### src/rtl/plaintext_block_packer.sv
// Packs a byte stream into 64-bit blocks; out_valid one cycle after the completing byte, in_ready drops while the output slot is stalled.
// PKCS_PAD_EN: PKCS#7-style padding with a trailing all-pad block; otherwise zero padding.
module plaintext_block_packer #(
  parameter int BLOCK_BYTES = 8,
  parameter int CNT_W       = 16
) (
  input  logic                     clk,
  input  logic                     rst,
  input  logic [7:0]               in_byte,
  input  logic                     in_valid,
  input  logic                     in_last,
  output logic                     in_ready,
  output logic [8*BLOCK_BYTES-1:0] out_block,
  output logic [3:0]               out_nbytes,
  output logic                     out_last,
  output logic                     out_valid,
  input  logic                     out_ready,
  output logic [CNT_W-1:0]         blk_count
);

  localparam int BW    = 8 * BLOCK_BYTES;
  localparam int IDX_W = $clog2(BLOCK_BYTES);

  typedef enum logic {S_FILL, S_FLUSH} state_t;

  state_t           r_state;
  state_t           w_state_nxt;
  logic [IDX_W-1:0] r_idx;
  logic [BW-1:0]    r_acc;
  logic [BW-1:0]    r_out_block;
  logic [3:0]       r_out_nbytes;
  logic             r_out_last;
  logic             r_out_valid;
  logic [CNT_W-1:0] r_blk_count;

  logic             w_accept;
  logic             w_full;
  logic             w_complete;
  logic             w_slot_free;
  logic             w_drain;
  logic             w_flush_load;
  logic             w_blk_last;
  logic             w_to_flush;
  logic [7:0]       w_pad;
  logic [3:0]       w_nbytes;
  logic [BW-1:0]    w_blk_nxt;

  assign w_slot_free = !r_out_valid || out_ready;
  assign w_drain     = r_out_valid && out_ready;
  assign w_accept    = in_valid && in_ready;
  assign w_full      = (r_idx == IDX_W'(BLOCK_BYTES - 1));
  assign w_complete  = w_accept && (w_full || in_last);
  assign w_nbytes    = 4'(int'(r_idx) + 1);

`ifdef PKCS_PAD_EN
  assign w_pad      = 8'(BLOCK_BYTES - 1 - int'(r_idx));
  assign w_blk_last = in_last && !w_full;
  assign w_to_flush = in_last && w_full;
`else
  assign w_pad      = 8'h00;
  assign w_blk_last = in_last;
  assign w_to_flush = 1'b0;
`endif

  // Block image as it will leave: stored bytes, the incoming byte, then pad.
  always_comb begin
    w_blk_nxt = '0;
    for (int k = 0; k < BLOCK_BYTES; k++) begin
      if (k < int'(r_idx))
        w_blk_nxt[BW-1-8*k -: 8] = r_acc[BW-1-8*k -: 8];
      else if (k == int'(r_idx))
        w_blk_nxt[BW-1-8*k -: 8] = in_byte;
      else
        w_blk_nxt[BW-1-8*k -: 8] = w_pad;
    end
  end

  always_ff @(posedge clk) begin
    if (rst)
      r_state <= S_FILL;
    else
      r_state <= w_state_nxt;
  end

  always_comb begin
    w_state_nxt = r_state;
    case (r_state)
      S_FILL:  if (w_complete && w_to_flush) w_state_nxt = S_FLUSH;
      S_FLUSH: if (w_slot_free) w_state_nxt = S_FILL;
      default: w_state_nxt = S_FILL;
    endcase
  end

  always_comb begin
    in_ready     = !rst && (r_state == S_FILL) && w_slot_free;
    w_flush_load = (r_state == S_FLUSH) && w_slot_free;
  end

  always_ff @(posedge clk) begin
    if (rst) begin
      r_idx <= '0;
      r_acc <= '0;
    end else if (w_complete) begin
      r_idx <= '0;
      r_acc <= '0;
    end else if (w_accept) begin
      r_idx                           <= r_idx + IDX_W'(1);
      r_acc[BW-1-8*int'(r_idx) -: 8] <= in_byte;
    end
  end

  always_ff @(posedge clk) begin
    if (rst) begin
      r_out_block  <= '0;
      r_out_nbytes <= '0;
      r_out_last   <= 1'b0;
      r_out_valid  <= 1'b0;
    end else if (w_complete) begin
      r_out_block  <= w_blk_nxt;
      r_out_nbytes <= w_nbytes;
      r_out_last   <= w_blk_last;
      r_out_valid  <= 1'b1;
    end else if (w_flush_load) begin
      r_out_block  <= {BLOCK_BYTES{8'(BLOCK_BYTES)}};
      r_out_nbytes <= 4'd0;
      r_out_last   <= 1'b1;
      r_out_valid  <= 1'b1;
    end else if (w_drain) begin
      r_out_valid  <= 1'b0;
    end
  end

  always_ff @(posedge clk) begin
    if (rst)
      r_blk_count <= '0;
    else if (w_drain)
      r_blk_count <= r_blk_count + CNT_W'(1);
  end

  assign out_block  = r_out_block;
  assign out_nbytes = r_out_nbytes;
  assign out_last   = r_out_last;
  assign out_valid  = r_out_valid;
  assign blk_count  = r_blk_count;

endmodule
### config.mk
export PLATFORM = asap7
export DESIGN_NAME = plaintext_block_packer
export DESIGN_NICKNAME = d
export VERILOG_FILES = /design/src/rtl/plaintext_block_packer.sv
export SDC_FILE = /design/constraint.sdc
export NUM_CORES = 1
export LEC_CHECK = 0
export ABC_AREA = 1
export BUFFER_PORTS_ARGS = -buffer_cell BUFx2_ASAP7_75t_R
export CORE_ASPECT_RATIO = 0.9
export CORE_UTILIZATION = 38
export CORNER = TC
export CTS_CLUSTER_SIZE = 25
export DETAILED_ROUTE_END_ITERATION = 10
export PLACE_DENSITY = 0.64
export SYNTH_ARGS = -nofsm -noshare
export SYNTH_HDL_FRONTEND = slang
export SYNTH_SLANG_ARGS = --single-unit
### constraint.sdc
# times in ps, capacitances in fF
create_clock -name clk -period 279 [get_ports clk]
set_input_delay 27.9 -clock clk [delete_from_list [all_inputs] [get_ports clk]]
set_output_delay 27.9 -clock clk [all_outputs]
set_load 0.5 [all_outputs]
==> impl_metrics.py, run 1 <==
metrics = {
    "run_status": {
        "outcome": "complete, no violations",
    },
    "setup_path": {
        "timing.critical_path.required_ps": 344,
        "ff2ff_setup_slack_ps": 6,
        "worst_path_max_delay_cell": "DFFHQNx1_ASAP7_75t_R",
        "path_depth": 7,
        "critPathLaunch": "out_valid",
        "max_stage_delay_ps": 57,
        "worstRegToRegCells": 7,
        "cp_top_family": "simple AND/OR/NAND/NOR gates",
        "rr_startpoint": "out_valid",
        "critPathArrivalTime_ps": 337,
        "crit_type": "flip-flop to flip-flop",
        "crit_fanout": 43,
        "r2r-end": "r_acc[14]",
        "cp_cell_sequence": "NOR2x1 > INVx2 > AND3x4 > NAND2x2 > NAND2x1 > BUFx10 > AOI211x1",
        "worstPathBufferInverterCount": 2,
        "worstSetupEndpoint": "r_acc[14]",
        "cp-start-kind": "flip-flop",
        "timing.critical_path.to_type": "flip-flop",
    },
    "die": {
        "fp.dieH_um": 18.1,
        "pin_count": 100,
        "initial_core_util_pct": 38.6,
        "die_x_um": 19.9,
        "design.core.area_um2": 285,
        "rows": 59,
        "dieArea_um2": 361,
    },
    "yosys": {
        "syn_area_per_cell_um2": 0.127,
        "synth_nets": 880,
        "syn_inst": 867,
        "synth_sequential_area_ratio_pct": 38.7,
        "synth-seq-cells": 146,
        "synth_cell_types": 29,
        "synth_warnings": 1,
        "netlist_area_um2": 110,
    },
    "clock_network": {
        "cts.reportedPaths.clkPinSlew_ps": 20,
        "cts_resizes": 0,
        "cts_made_buffers": 17,
        "tritoncts": "built",
        "cts_sinks": 146,
        "cts-htree-levels": 4,
        "cts-root-to-sink-buffers": 2,
        "insertion_delay_ps": 88,
        "clock_tree_root": "BUFx4_ASAP7_75t_R",
    },
    "timing": {
        "fin_hold_ws_ps": 7.43,
        "maximum_clock_frequency_mhz": 3670,
        "period_minus_slack_ps": 273,
        "timing_max_transition_violations_final": 0,
        "finalClockSkew_ps": 7.07,
        "total_count_of_hold_check_failures_in_the_final_report": 0,
        "final_min_period_over_clock_period_pct": 97.7,
        "tightestPinTransition_ps": 154,
        "setup_viol_count_final": 0,
        "relSlewSlack_pct": 51.9,
    },
    "grt": {
        "vias_in_the_first_global_route": 6916,
        "grt_max_degree": 44,
        "wire_length_of_the_first_global_routing_pass_um": 3490,
        "groute.usage.overall_pct": 7.72,
        "global_route.overflow_total": 0,
    },
    "cells_and_area": {
        "antenna-diode-count": 0,
        "layout.cell_area.non_filler_um2": 128,
        "layout-drive-gt1-share_pct": 23.3,
        "synthToLayoutAreaGrowth_pct": 16.1,
        "design.final.nets": 1004,
        "share_of_the_core_filled_with_cells_pct": 44.8,
    },
    "route": {
        "firstDrtPassIters": 4,
        "detail-route-antenna-nets": 0,
        "drcViolationCount": 0,
        "m2_wl_um": 950,
        "wl_m3_um": 1040,
        "drt_iter0_drc": 141,
        "via_per_inst": 6.52,
        "drt_wl_total_um": 2220,
        "wl_m4_um": 193,
        "dr_total_vias": 7313,
        "avgRoutedWirePerCell_um": 1.98,
    },
    "placed_design": {
        "finalWeightedCongestion": 0.549,
        "detailedPlacementHpwl_um": 1560,
        "post_dp_cell_area_um2": 119,
        "numPortBuffers": 99,
    },
    "power_and_ir_drop": {
        "p_leak_nw": 117,
        "cellPowerDensity_mw_per_mm2": 11000,
        "worst_ir_drop_vdd_mv": 4.87,
    },
    "min_path": {
        "min-delay-start": "in_byte[0]",
        "min-delay-path-class": "primary input to flip-flop",
    },
    "run": {
        "cap_viol_max_count": 0,
    },
}
## where the power goes
part | internal (W) | switching (W)
clock network | 0.000358 | 0.000295
registers | 0.000632 | 0.00000571
logic | 0.0000400 | 0.0000771
total | 0.00103 | 0.000378
## cells in the final DEF, fill, tap and decap left out
| cell | count |
|---|---|
| AOI21x1_ASAP7_75t_R | 78 |
| OA211x2_ASAP7_75t_R | 3 |
| BUFx3_ASAP7_75t_R | 28 |
| BUFx6f_ASAP7_75t_R | 13 |
| OR3x1_ASAP7_75t_R | 23 |
| AND3x4_ASAP7_75t_R | 1 |
| BUFx10_ASAP7_75t_R | 18 |
| OR2x2_ASAP7_75t_R | 1 |
| NOR2x1_ASAP7_75t_R | 96 |
| DFFHQNx1_ASAP7_75t_R | 146 |
| INVx1_ASAP7_75t_R | 140 |
| AND2x2_ASAP7_75t_R | 6 |
| AO21x2_ASAP7_75t_R | 2 |
| XOR2x2_ASAP7_75t_R | 3 |
| NAND2x2_ASAP7_75t_R | 8 |
| AND3x1_ASAP7_75t_R | 15 |
| CKINVDCx6p67_ASAP7_75t_R | 2 |
| AO21x1_ASAP7_75t_R | 44 |
| BUFx24_ASAP7_75t_R | 2 |
| OA21x2_ASAP7_75t_R | 4 |
| AO22x1_ASAP7_75t_R | 23 |
| BUFx2_ASAP7_75t_R | 116 |
| BUFx4f_ASAP7_75t_R | 1 |
| NOR3x1_ASAP7_75t_R | 4 |
| AND2x4_ASAP7_75t_R | 4 |
| INVx3_ASAP7_75t_R | 1 |
| BUFx4_ASAP7_75t_R | 1 |
| NOR2x2_ASAP7_75t_R | 7 |
| NAND3x1_ASAP7_75t_R | 3 |
| AOI211x1_ASAP7_75t_R | 41 |
| OAI21x1_ASAP7_75t_R | 22 |
| CKINVDCx5p33_ASAP7_75t_R | 1 |
| AOI22x1_ASAP7_75t_R | 5 |
| INVx2_ASAP7_75t_R | 4 |
| NAND2x1_ASAP7_75t_R | 130 |
| INVx5_ASAP7_75t_R | 4 |
| INVx6_ASAP7_75t_R | 4 |
## worst min-delay path by stage
stage	to	depth (start not counted)
after CTS	r_acc[62]	4
after global placement	out_block[2]	1
final	r_acc[56]	4
after detailed placement	out_block[0]	1
after global routing	r_acc[56]	4
after floorplan	out_last	2
## repair_timing
| item | in CTS | in global routing |
|---|---|---|
| hold buffers | 16 | 2 |
| setup endpoints to repair | 0 | 47 |
| hold endpoints to repair | 47 | 2 |
| setup buffers | 0 | 13 |
## cell families after synthesis
logic type	Yosys count	share of synthesized area, %
and+or+nand+nor	298	25.3
buffers and inverters	198	10.6
xor gates and xnor gates	3	0.438
AOI/OAI and AO/OA	222	24.9
DFF	146	38.7
## synth_stat cells
cell type               n  area, um^2
NAND3x1_ASAP7_75t_R     3       0.481
NOR2x1_ASAP7_75t_R     96        8.40
AO22x1_ASAP7_75t_R     23        3.02
AOI211x1_ASAP7_75t_R   41        7.17
AO21x1_ASAP7_75t_R     44        3.85
OR3x1_ASAP7_75t_R      23        2.01
OA21x2_ASAP7_75t_R      4       0.408
BUFx6f_ASAP7_75t_R     14        2.04
NAND2x2_ASAP7_75t_R     8        1.17
AO21x2_ASAP7_75t_R      2       0.204
AND2x2_ASAP7_75t_R      6       0.525
NOR3x1_ASAP7_75t_R      4       0.642
BUFx3_ASAP7_75t_R      11       0.962
AND3x4_ASAP7_75t_R      1       0.204
AOI22x1_ASAP7_75t_R     5       0.729
NAND2x1_ASAP7_75t_R   130        11.4
INVx2_ASAP7_75t_R       4       0.233
AND3x1_ASAP7_75t_R     15        1.31
BUFx2_ASAP7_75t_R      28        2.04
NOR2x2_ASAP7_75t_R      7        1.02
AOI21x1_ASAP7_75t_R    78        9.10
OR2x2_ASAP7_75t_R       1      0.0875
BUFx12f_ASAP7_75t_R     1       0.262
DFFHQNx1_ASAP7_75t_R  146        42.6
XOR2x2_ASAP7_75t_R      3       0.481
AND2x4_ASAP7_75t_R      4       0.583
OAI21x1_ASAP7_75t_R    22        2.57
OA211x2_ASAP7_75t_R     3       0.350
INVx1_ASAP7_75t_R     140        6.12
## worst register-to-register path, stage by stage (launching register included)
cell                  delay, ps
DFFHQNx1_ASAP7_75t_R         57
NOR2x1_ASAP7_75t_R           24
INVx2_ASAP7_75t_R            16
AND3x4_ASAP7_75t_R           33
NAND2x2_ASAP7_75t_R          19
NAND2x1_ASAP7_75t_R          17
BUFx10_ASAP7_75t_R           37
AOI211x1_ASAP7_75t_R         47
## flip-flops by register name, indices dropped and copies added, names as in the netlist
register and count:
r_state 1, out_last 1, out_valid 1, out_nbytes 4
r_idx 3, out_block 64, blk_count 16, r_acc 56
## per-layer routing
metal | vias to the layer above | GRT usage [%] | part of all wire, %
M1 | 3002 | - | -
M2 | 3927 | 18.7 | 43
M3 | 321 | 14.8 | 47
M4 | 63 | 2.69 | 8.7
M5 | 0 | 1.59 | 1.9
M6 | 0 | 0 | 0
M7 | - | 0 | 0
## stage by stage
stage / total power [W] / instances / TNS, ps / setup slack, ps
6_report: 0.00141 / 1122 / 0 / 6.31
5_1_grt: 0.00144 / 1122 / -1.34 / -0.769
4_1_cts: 0.00141 / 1107 / 0 / 0.474
3_5_place_dp: 0.000770 / 1059 / 0 / 6.40
3_3_place_gp: 0.000770 / 1059 / 0 / 9.79
2_1_floorplan: 0.000752 / 867 / 0 / 15.2
## cell type report
type	count	area, um^2
fillers	1459	157
multi-input cells	523	55.7
flip-flops and latches	146	42.6
repair buffers	159	13.2
inverters	144	6.36
clock buffers	20	4.36
well taps	118	3.44
clock inverters	12	1.97
Note: power is estimated with default switching activity, not from simulation.
==> inputs of run 2 (changes only) <==
--- a/config.mk
+++ b/config.mk
@@ -8,11 +8,10 @@
 export ABC_AREA = 1
 export BUFFER_PORTS_ARGS = -buffer_cell BUFx2_ASAP7_75t_R
 export CORE_ASPECT_RATIO = 0.9
-export CORE_UTILIZATION = 38
+export CORE_UTILIZATION = 42
 export CORNER = TC
-export CTS_CLUSTER_SIZE = 25
 export DETAILED_ROUTE_END_ITERATION = 10
-export PLACE_DENSITY = 0.64
+export PLACE_DENSITY = 0.68
 export SYNTH_ARGS = -nofsm -noshare
 export SYNTH_HDL_FRONTEND = slang
 export SYNTH_SLANG_ARGS = --single-unit
==> impl_metrics.py, run 2 (same netlist as run 1, synthesis figures left out) <==
metrics = {
    "cells_and_area": {
        "largest_register_ff_count": 64,
        "layout.cells.non_filler": 1116,
        "seqCellArea_um2": 42.6,
        "fillers": 1364,
        "final_common_cell": "DFFHQNx1_ASAP7_75t_R",
        "layout-drive-gt1-share_pct": 23.3,
        "synthToLayoutAreaGrowth_pct": 15.6,
        "antenna-diode-count": 0,
        "multiInputGateArea_um2": 55.7,
        "design.final.nets": 1004,
        "mostFrequentLayoutCells": "DFFHQNx1_ASAP7_75t_R (146), INVx1_ASAP7_75t_R (140), NAND2x1_ASAP7_75t_R (130)",
    },
    "timing": {
        "period_minus_slack_ps": 268,
        "fin_hold_ws_ps": 3.39,
        "total_count_of_hold_check_failures_in_the_final_report": 0,
        "setup_viol_count_final": 0,
        "timing_max_transition_violations_final": 0,
        "finalClockSkew_ps": 5.06,
        "maximum_clock_frequency_mhz": 3730,
        "tightestPinTransition_ps": 176,
        "relSlewSlack_pct": 45.0,
        "grt_setup_unrepaired": "true",
        "final_min_period_over_clock_period_pct": 96.2,
    },
    "grt": {
        "groute.usage.overall_pct": 7.98,
        "wire_length_of_the_first_global_routing_pass_um": 3390,
        "grt_max_degree": 67,
        "vias_in_the_first_global_route": 6709,
        "global_route.overflow_total": 0,
    },
    "power_and_ir_drop": {
        "p_leak_nw": 118,
        "worst_ir_drop_vdd_mv": 4.00,
        "cellPowerDensity_mw_per_mm2": 11000,
    },
    "setup_path": {
        "cp-start-kind": "flip-flop",
        "crit_type": "flip-flop to flip-flop",
        "timing.critical_path.to_type": "flip-flop",
        "timing.critical_path.required_ps": 343,
        "worst_path_max_delay_cell": "DFFHQNx1_ASAP7_75t_R",
        "critPathArrivalTime_ps": 332,
        "max_stage_delay_ps": 75,
        "crit_fanout": 43,
        "cp_cell_sequence": "NOR2x2 > AO21x2 > AOI21x1 > BUFx24 > NAND2x1 > AOI21x1",
        "cp_top_family": "flip-flops",
        "worstPathBufferInverterCount": 1,
        "critical_path.most_common_cell": "AOI21x1_ASAP7_75t_R",
    },
    "clock_network": {
        "cts_made_buffers": 17,
        "tritoncts": "built",
        "cts_sinks": 146,
        "clock_tree_root": "BUFx4_ASAP7_75t_R",
        "cts-htree-levels": 4,
        "cts.reportedPaths.clkPinSlew_ps": 17,
        "insertion_delay_ps": 84,
        "cts-root-to-sink-buffers": 2,
    },
    "min_path": {
        "min-delay-path-class": "primary input to flip-flop",
    },
    "die": {
        "pin_count": 100,
        "die_x_um": 19.1,
        "design.core.area_um2": 257,
        "rows": 56,
        "initial_core_util_pct": 42.7,
        "fp.dieH_um": 17.3,
        "dieArea_um2": 330,
    },
    "route": {
        "wl_m4_um": 166,
        "drt_wl_total_um": 2120,
        "drt_iter0_drc": 148,
        "drcViolationCount": 0,
        "avgRoutedWirePerCell_um": 1.90,
        "m2_wl_um": 902,
        "via_per_inst": 6.49,
        "wl_m3_um": 996,
        "firstDrtPassIters": 3,
        "detail-route-antenna-nets": 0,
        "dr_total_vias": 7238,
    },
    "run_status": {
        "outcome": "complete, no violations",
    },
    "placed_design": {
        "detailedPlacementHpwl_um": 1490,
        "numPortBuffers": 99,
        "finalWeightedCongestion": 0.554,
        "dp_cells": 1054,
    },
    "run": {
        "cap_viol_max_count": 0,
    },
}
-- run 2: cell types whose count changed in the layout (fill, tap and decap cells not counted), sizes merged --
cell     delta
CKINVDC     -3
INV         -1
BUF         +4
-- run 2: final timing paths --
kind	start	end	slack, ps	cells after the start
worst max register to register	r_idx[1]	out_block[32]	11	6
worst max-delay path	r_idx[1]	out_block[32]	11	6
worst min-delay path	out_ready	blk_count[13]	3	5
worst min register to register	out_block[7]	out_block[7]	52	1
-- run 2: routing by layer --
| layer | GRT usage [%] | vias up | part of all wire [%] |
|---|---|---|---|
| M7 | 0 | - | 0 |
| M6 | 0 | 0 | 0 |
| M5 | 1.98 | 0 | 2.5 |
| M4 | 2.41 | 69 | 7.8 |
| M3 | 15.3 | 265 | 47 |
| M2 | 19.4 | 3902 | 43 |
| M1 | - | 3002 | - |
-- run 2: final cells by class --
cell class	instances	share of cell area, %
Sequential cell	146	33.5
Clock buffer	24	3.87
Tap cell	112	2.57
Multi-Input combinational cell	523	43.8
Timing Repair Buffer	159	10.7
Clock inverter	8	0.574
Inverter	144	5.01
-- run 2: through the flow --
stage               total power [W]  util, %  instance area [um^2]  setup WS (ps)  setup TNS (ps)
floorplan                  0.000752        -                   110           15.2               0
global placement           0.000771     46.1                   119          0.321               0
detailed placement         0.000771     46.1                   119          0.438               0
CTS                         0.00140     48.7                   125           5.46               0
global route                0.00143     49.4                   127         -0.704          -0.704
finish                      0.00139     49.4                   127           10.7               0
-- run 2: repair_timing --
action | 4_1_cts | 5_1_grt
setup endpoints to repair | 9 | 69
resized for setup | 1 | 0
pin swaps | 0 | 6
hold buffers | 14 | 0
setup buffers | 0 | 16
endpoints found under the hold margin | 47 | 0
-- run 2: power breakdown --
group          internal [W]  switching, W  leakage [nW]
registers          0.000634    0.00000575          32.0
clock network      0.000380      0.000259          8.22
logic             0.0000396     0.0000764          78.1
total               0.00105      0.000341           118
-- run 2: tightest hold or removal path: cells and delay by family --
family | cells | cell delay [ps]
and+or+nand+nor | 2 | 31
AOI/OAI and AO/OA | 1 | 10
buffers and inverters | 2 | 32
==> inputs of run 3 (changes only) <==
==> constraint.sdc (replaced) <==
# times in ps, capacitances in fF
create_clock -name clk -period 278 [get_ports clk]
set_input_delay 27.8 -clock clk [delete_from_list [all_inputs] [get_ports clk]]
set_output_delay 27.8 -clock clk [all_outputs]
set_load 0.5 [all_outputs]
==> impl_metrics.py, run 3 (same netlist as run 1, synthesis figures left out) <==
metrics = {
    "run_status": {
        "outcome": "complete, no violations",
    },
    "route": {
        "drt_iter0_drc": 140,
        "m2_wl_um": 913,
        "route.top_layer_used": "M5",
        "detail-route-antenna-nets": 0,
        "drcViolationCount": 0,
        "wl_m4_um": 165,
        "wl_m3_um": 1010,
        "drt_wl_total_um": 2140,
        "firstDrtPassIters": 3,
        "dr_total_vias": 7345,
        "avgRoutedWirePerCell_um": 1.92,
        "via_per_inst": 6.61,
    },
    "power_and_ir_drop": {
        "switching_power_share_of_the_total_pct": 23.7,
        "worst_ir_drop_vdd_mv": 4.14,
        "seqPwrFrac_pct": 44.2,
        "clkPwrFrac_pct": 47.8,
        "comb_power_share_pct": 8.0,
        "p_leak_nw": 118,
        "fin_total_pwr_w": 0.00145,
        "power_switching_w": 0.000343,
        "p_int_w": 0.00111,
        "cellPowerDensity_mw_per_mm2": 11400,
    },
    "cells_and_area": {
        "synthToLayoutAreaGrowth_pct": 15.7,
        "antenna-diode-count": 0,
        "layout.cell_area.non_filler_um2": 127,
        "layout-drive-gt1-share_pct": 22.9,
        "final_common_cell": "DFFHQNx1_ASAP7_75t_R",
        "largest_register_ff_count": 64,
        "mostFrequentLayoutCells": "DFFHQNx1_ASAP7_75t_R (146), INVx1_ASAP7_75t_R (140), NAND2x1_ASAP7_75t_R (130)",
        "design.final.nets": 999,
    },
    "clock_network": {
        "cts.reportedPaths.clkPinSlew_ps": 17,
        "tritoncts": "built",
        "cts_made_buffers": 17,
        "insertion_delay_ps": 85,
        "cts_sinks": 146,
        "cts-htree-levels": 4,
        "cts-root-to-sink-buffers": 2,
        "clock_tree_root": "BUFx4_ASAP7_75t_R",
    },
    "timing": {
        "finalClockSkew_ps": 4.90,
        "relSlewSlack_pct": 40.1,
        "period_minus_slack_ps": 271,
        "final_min_period_over_clock_period_pct": 97.6,
        "total_count_of_hold_check_failures_in_the_final_report": 0,
        "fin_hold_ws_ps": 5.30,
        "maximum_clock_frequency_mhz": 3690,
        "tightestPinTransition_ps": 192,
        "grt_setup_unrepaired": "true",
        "setup_viol_count_final": 0,
        "timing_max_transition_violations_final": 0,
    },
    "min_path": {
        "min-delay-path-class": "primary input to flip-flop",
        "end_of_the_worst_hold_path": "blk_count[13]",
        "min_path_cells": 5,
        "min-delay-start": "out_ready",
    },
    "die": {
        "initial_core_util_pct": 42.7,
        "rows": 56,
        "die_x_um": 19.1,
        "dieArea_um2": 330,
        "pin_count": 100,
        "design.core.area_um2": 257,
        "fp.dieH_um": 17.3,
    },
    "grt": {
        "grt_max_degree": 67,
        "wire_length_of_the_first_global_routing_pass_um": 3410,
        "vias_in_the_first_global_route": 6651,
        "global_route.overflow_total": 0,
        "groute.usage.overall_pct": 8.05,
    },
    "setup_path": {
        "ff2ff_setup_slack_ps": 7,
        "cp-start-kind": "flip-flop",
        "timing.critical_path.required_ps": 344,
        "crit_type": "flip-flop to flip-flop",
        "worstRegToRegCells": 8,
        "timing.critical_path.to_type": "flip-flop",
        "crit_fanout": 19,
        "critPathArrivalTime_ps": 337,
        "r2r-end": "r_acc[36]",
        "rr_startpoint": "out_valid",
    },
    "placed_design": {
        "post_dp_cell_area_um2": 119,
        "numPortBuffers": 99,
        "finalWeightedCongestion": 0.548,
        "detailedPlacementHpwl_um": 1500,
    },
    "run": {
        "cap_viol_max_count": 0,
    },
}
[run 3: cell types whose count changed in the layout (fill, tap and decap cells not counted)]
cell	previous run	this run
BUFx3_ASAP7_75t_R	30	26
BUFx24_ASAP7_75t_R	3	5
BUFx10_ASAP7_75t_R	18	17
BUFx2_ASAP7_75t_R	114	115
BUFx4f_ASAP7_75t_R	1	0
BUFx6f_ASAP7_75t_R	16	15
INVx3_ASAP7_75t_R	5	4
[run 3: what timing repair did]
item                                    CTS  global route
setup buffers                             0            10
endpoints found under the setup margin   19            84
hold endpoints to repair                 47             0
hold buffers                             14             0
resized for setup                         1             2
pin swaps                                 0             5
[run 3: cell type report]
cell class,count,area (um^2)
Sequential cell,146,42.6
Clock inverter,7,0.627
Fill cell,1358,130
Timing Repair Buffer,154,13.1
Multi-Input combinational cell,523,55.7
Clock buffer,25,5.54
Tap cell,112,3.27
Inverter,144,6.40
[run 3: how the worst max path moves through the flow]
stage | startpoint | to | slack, ps | cells past startpoint
floorplan | r_idx[2] | out_block[0] | 14 | 6
global placement | out_valid | r_acc[25] | -2 | 7
detailed placement | out_valid | r_acc[31] | -3 | 7
CTS | r_idx[1] | r_acc[34] | 4 | 6
global route | out_valid | out_block[48] | -5 | 8
finish | out_valid | r_acc[36] | 7 | 8
[run 3: critical path, stage by stage, from the launching register on]
cell and delay [ps]:
DFFHQNx1_ASAP7_75t_R 55, NOR2x1_ASAP7_75t_R 25, INVx2_ASAP7_75t_R 16, AND3x4_ASAP7_75t_R 29
BUFx6f_ASAP7_75t_R 27, NAND2x2_ASAP7_75t_R 27, BUFx6f_ASAP7_75t_R 27, NOR2x1_ASAP7_75t_R 14
AOI211x1_ASAP7_75t_R 17
[run 3: routing by layer]
layer  vias to the layer above  track usage (%)
M4                          67             2.52
M1                        2993                -
M3                         319             15.2
M2                        3966             19.8
M7                           -                0
M6                           0                0
M5                           0             1.90
[run 3: stage by stage]
step | utilization (%) | worst slack (ps) | setup TNS [ps] | std cells
3_3_place_gp | 46.2 | -1.65 | -12.0 | 1055
3_5_place_dp | 46.2 | -2.93 | -39.3 | 1055
2_1_floorplan | - | 14.2 | 0 | 867
5_1_grt | 49.4 | -5.16 | -46.2 | 1111
4_1_cts | 49.0 | 4.09 | 0 | 1101
6_report | 49.4 | 6.64 | 0 | 1111
[run 3: power groups by stage]
stage	Sequential, W	Clock [W]	Combinational, W
after CTS	0.000642	0.000698	0.000116
after global routing	0.000641	0.000718	0.000122
after floorplan	0.000661	0	0.0000935
after detailed placement	0.000662	0	0.000112
after global placement	0.000662	0	0.000112
final	0.000642	0.000693	0.000116
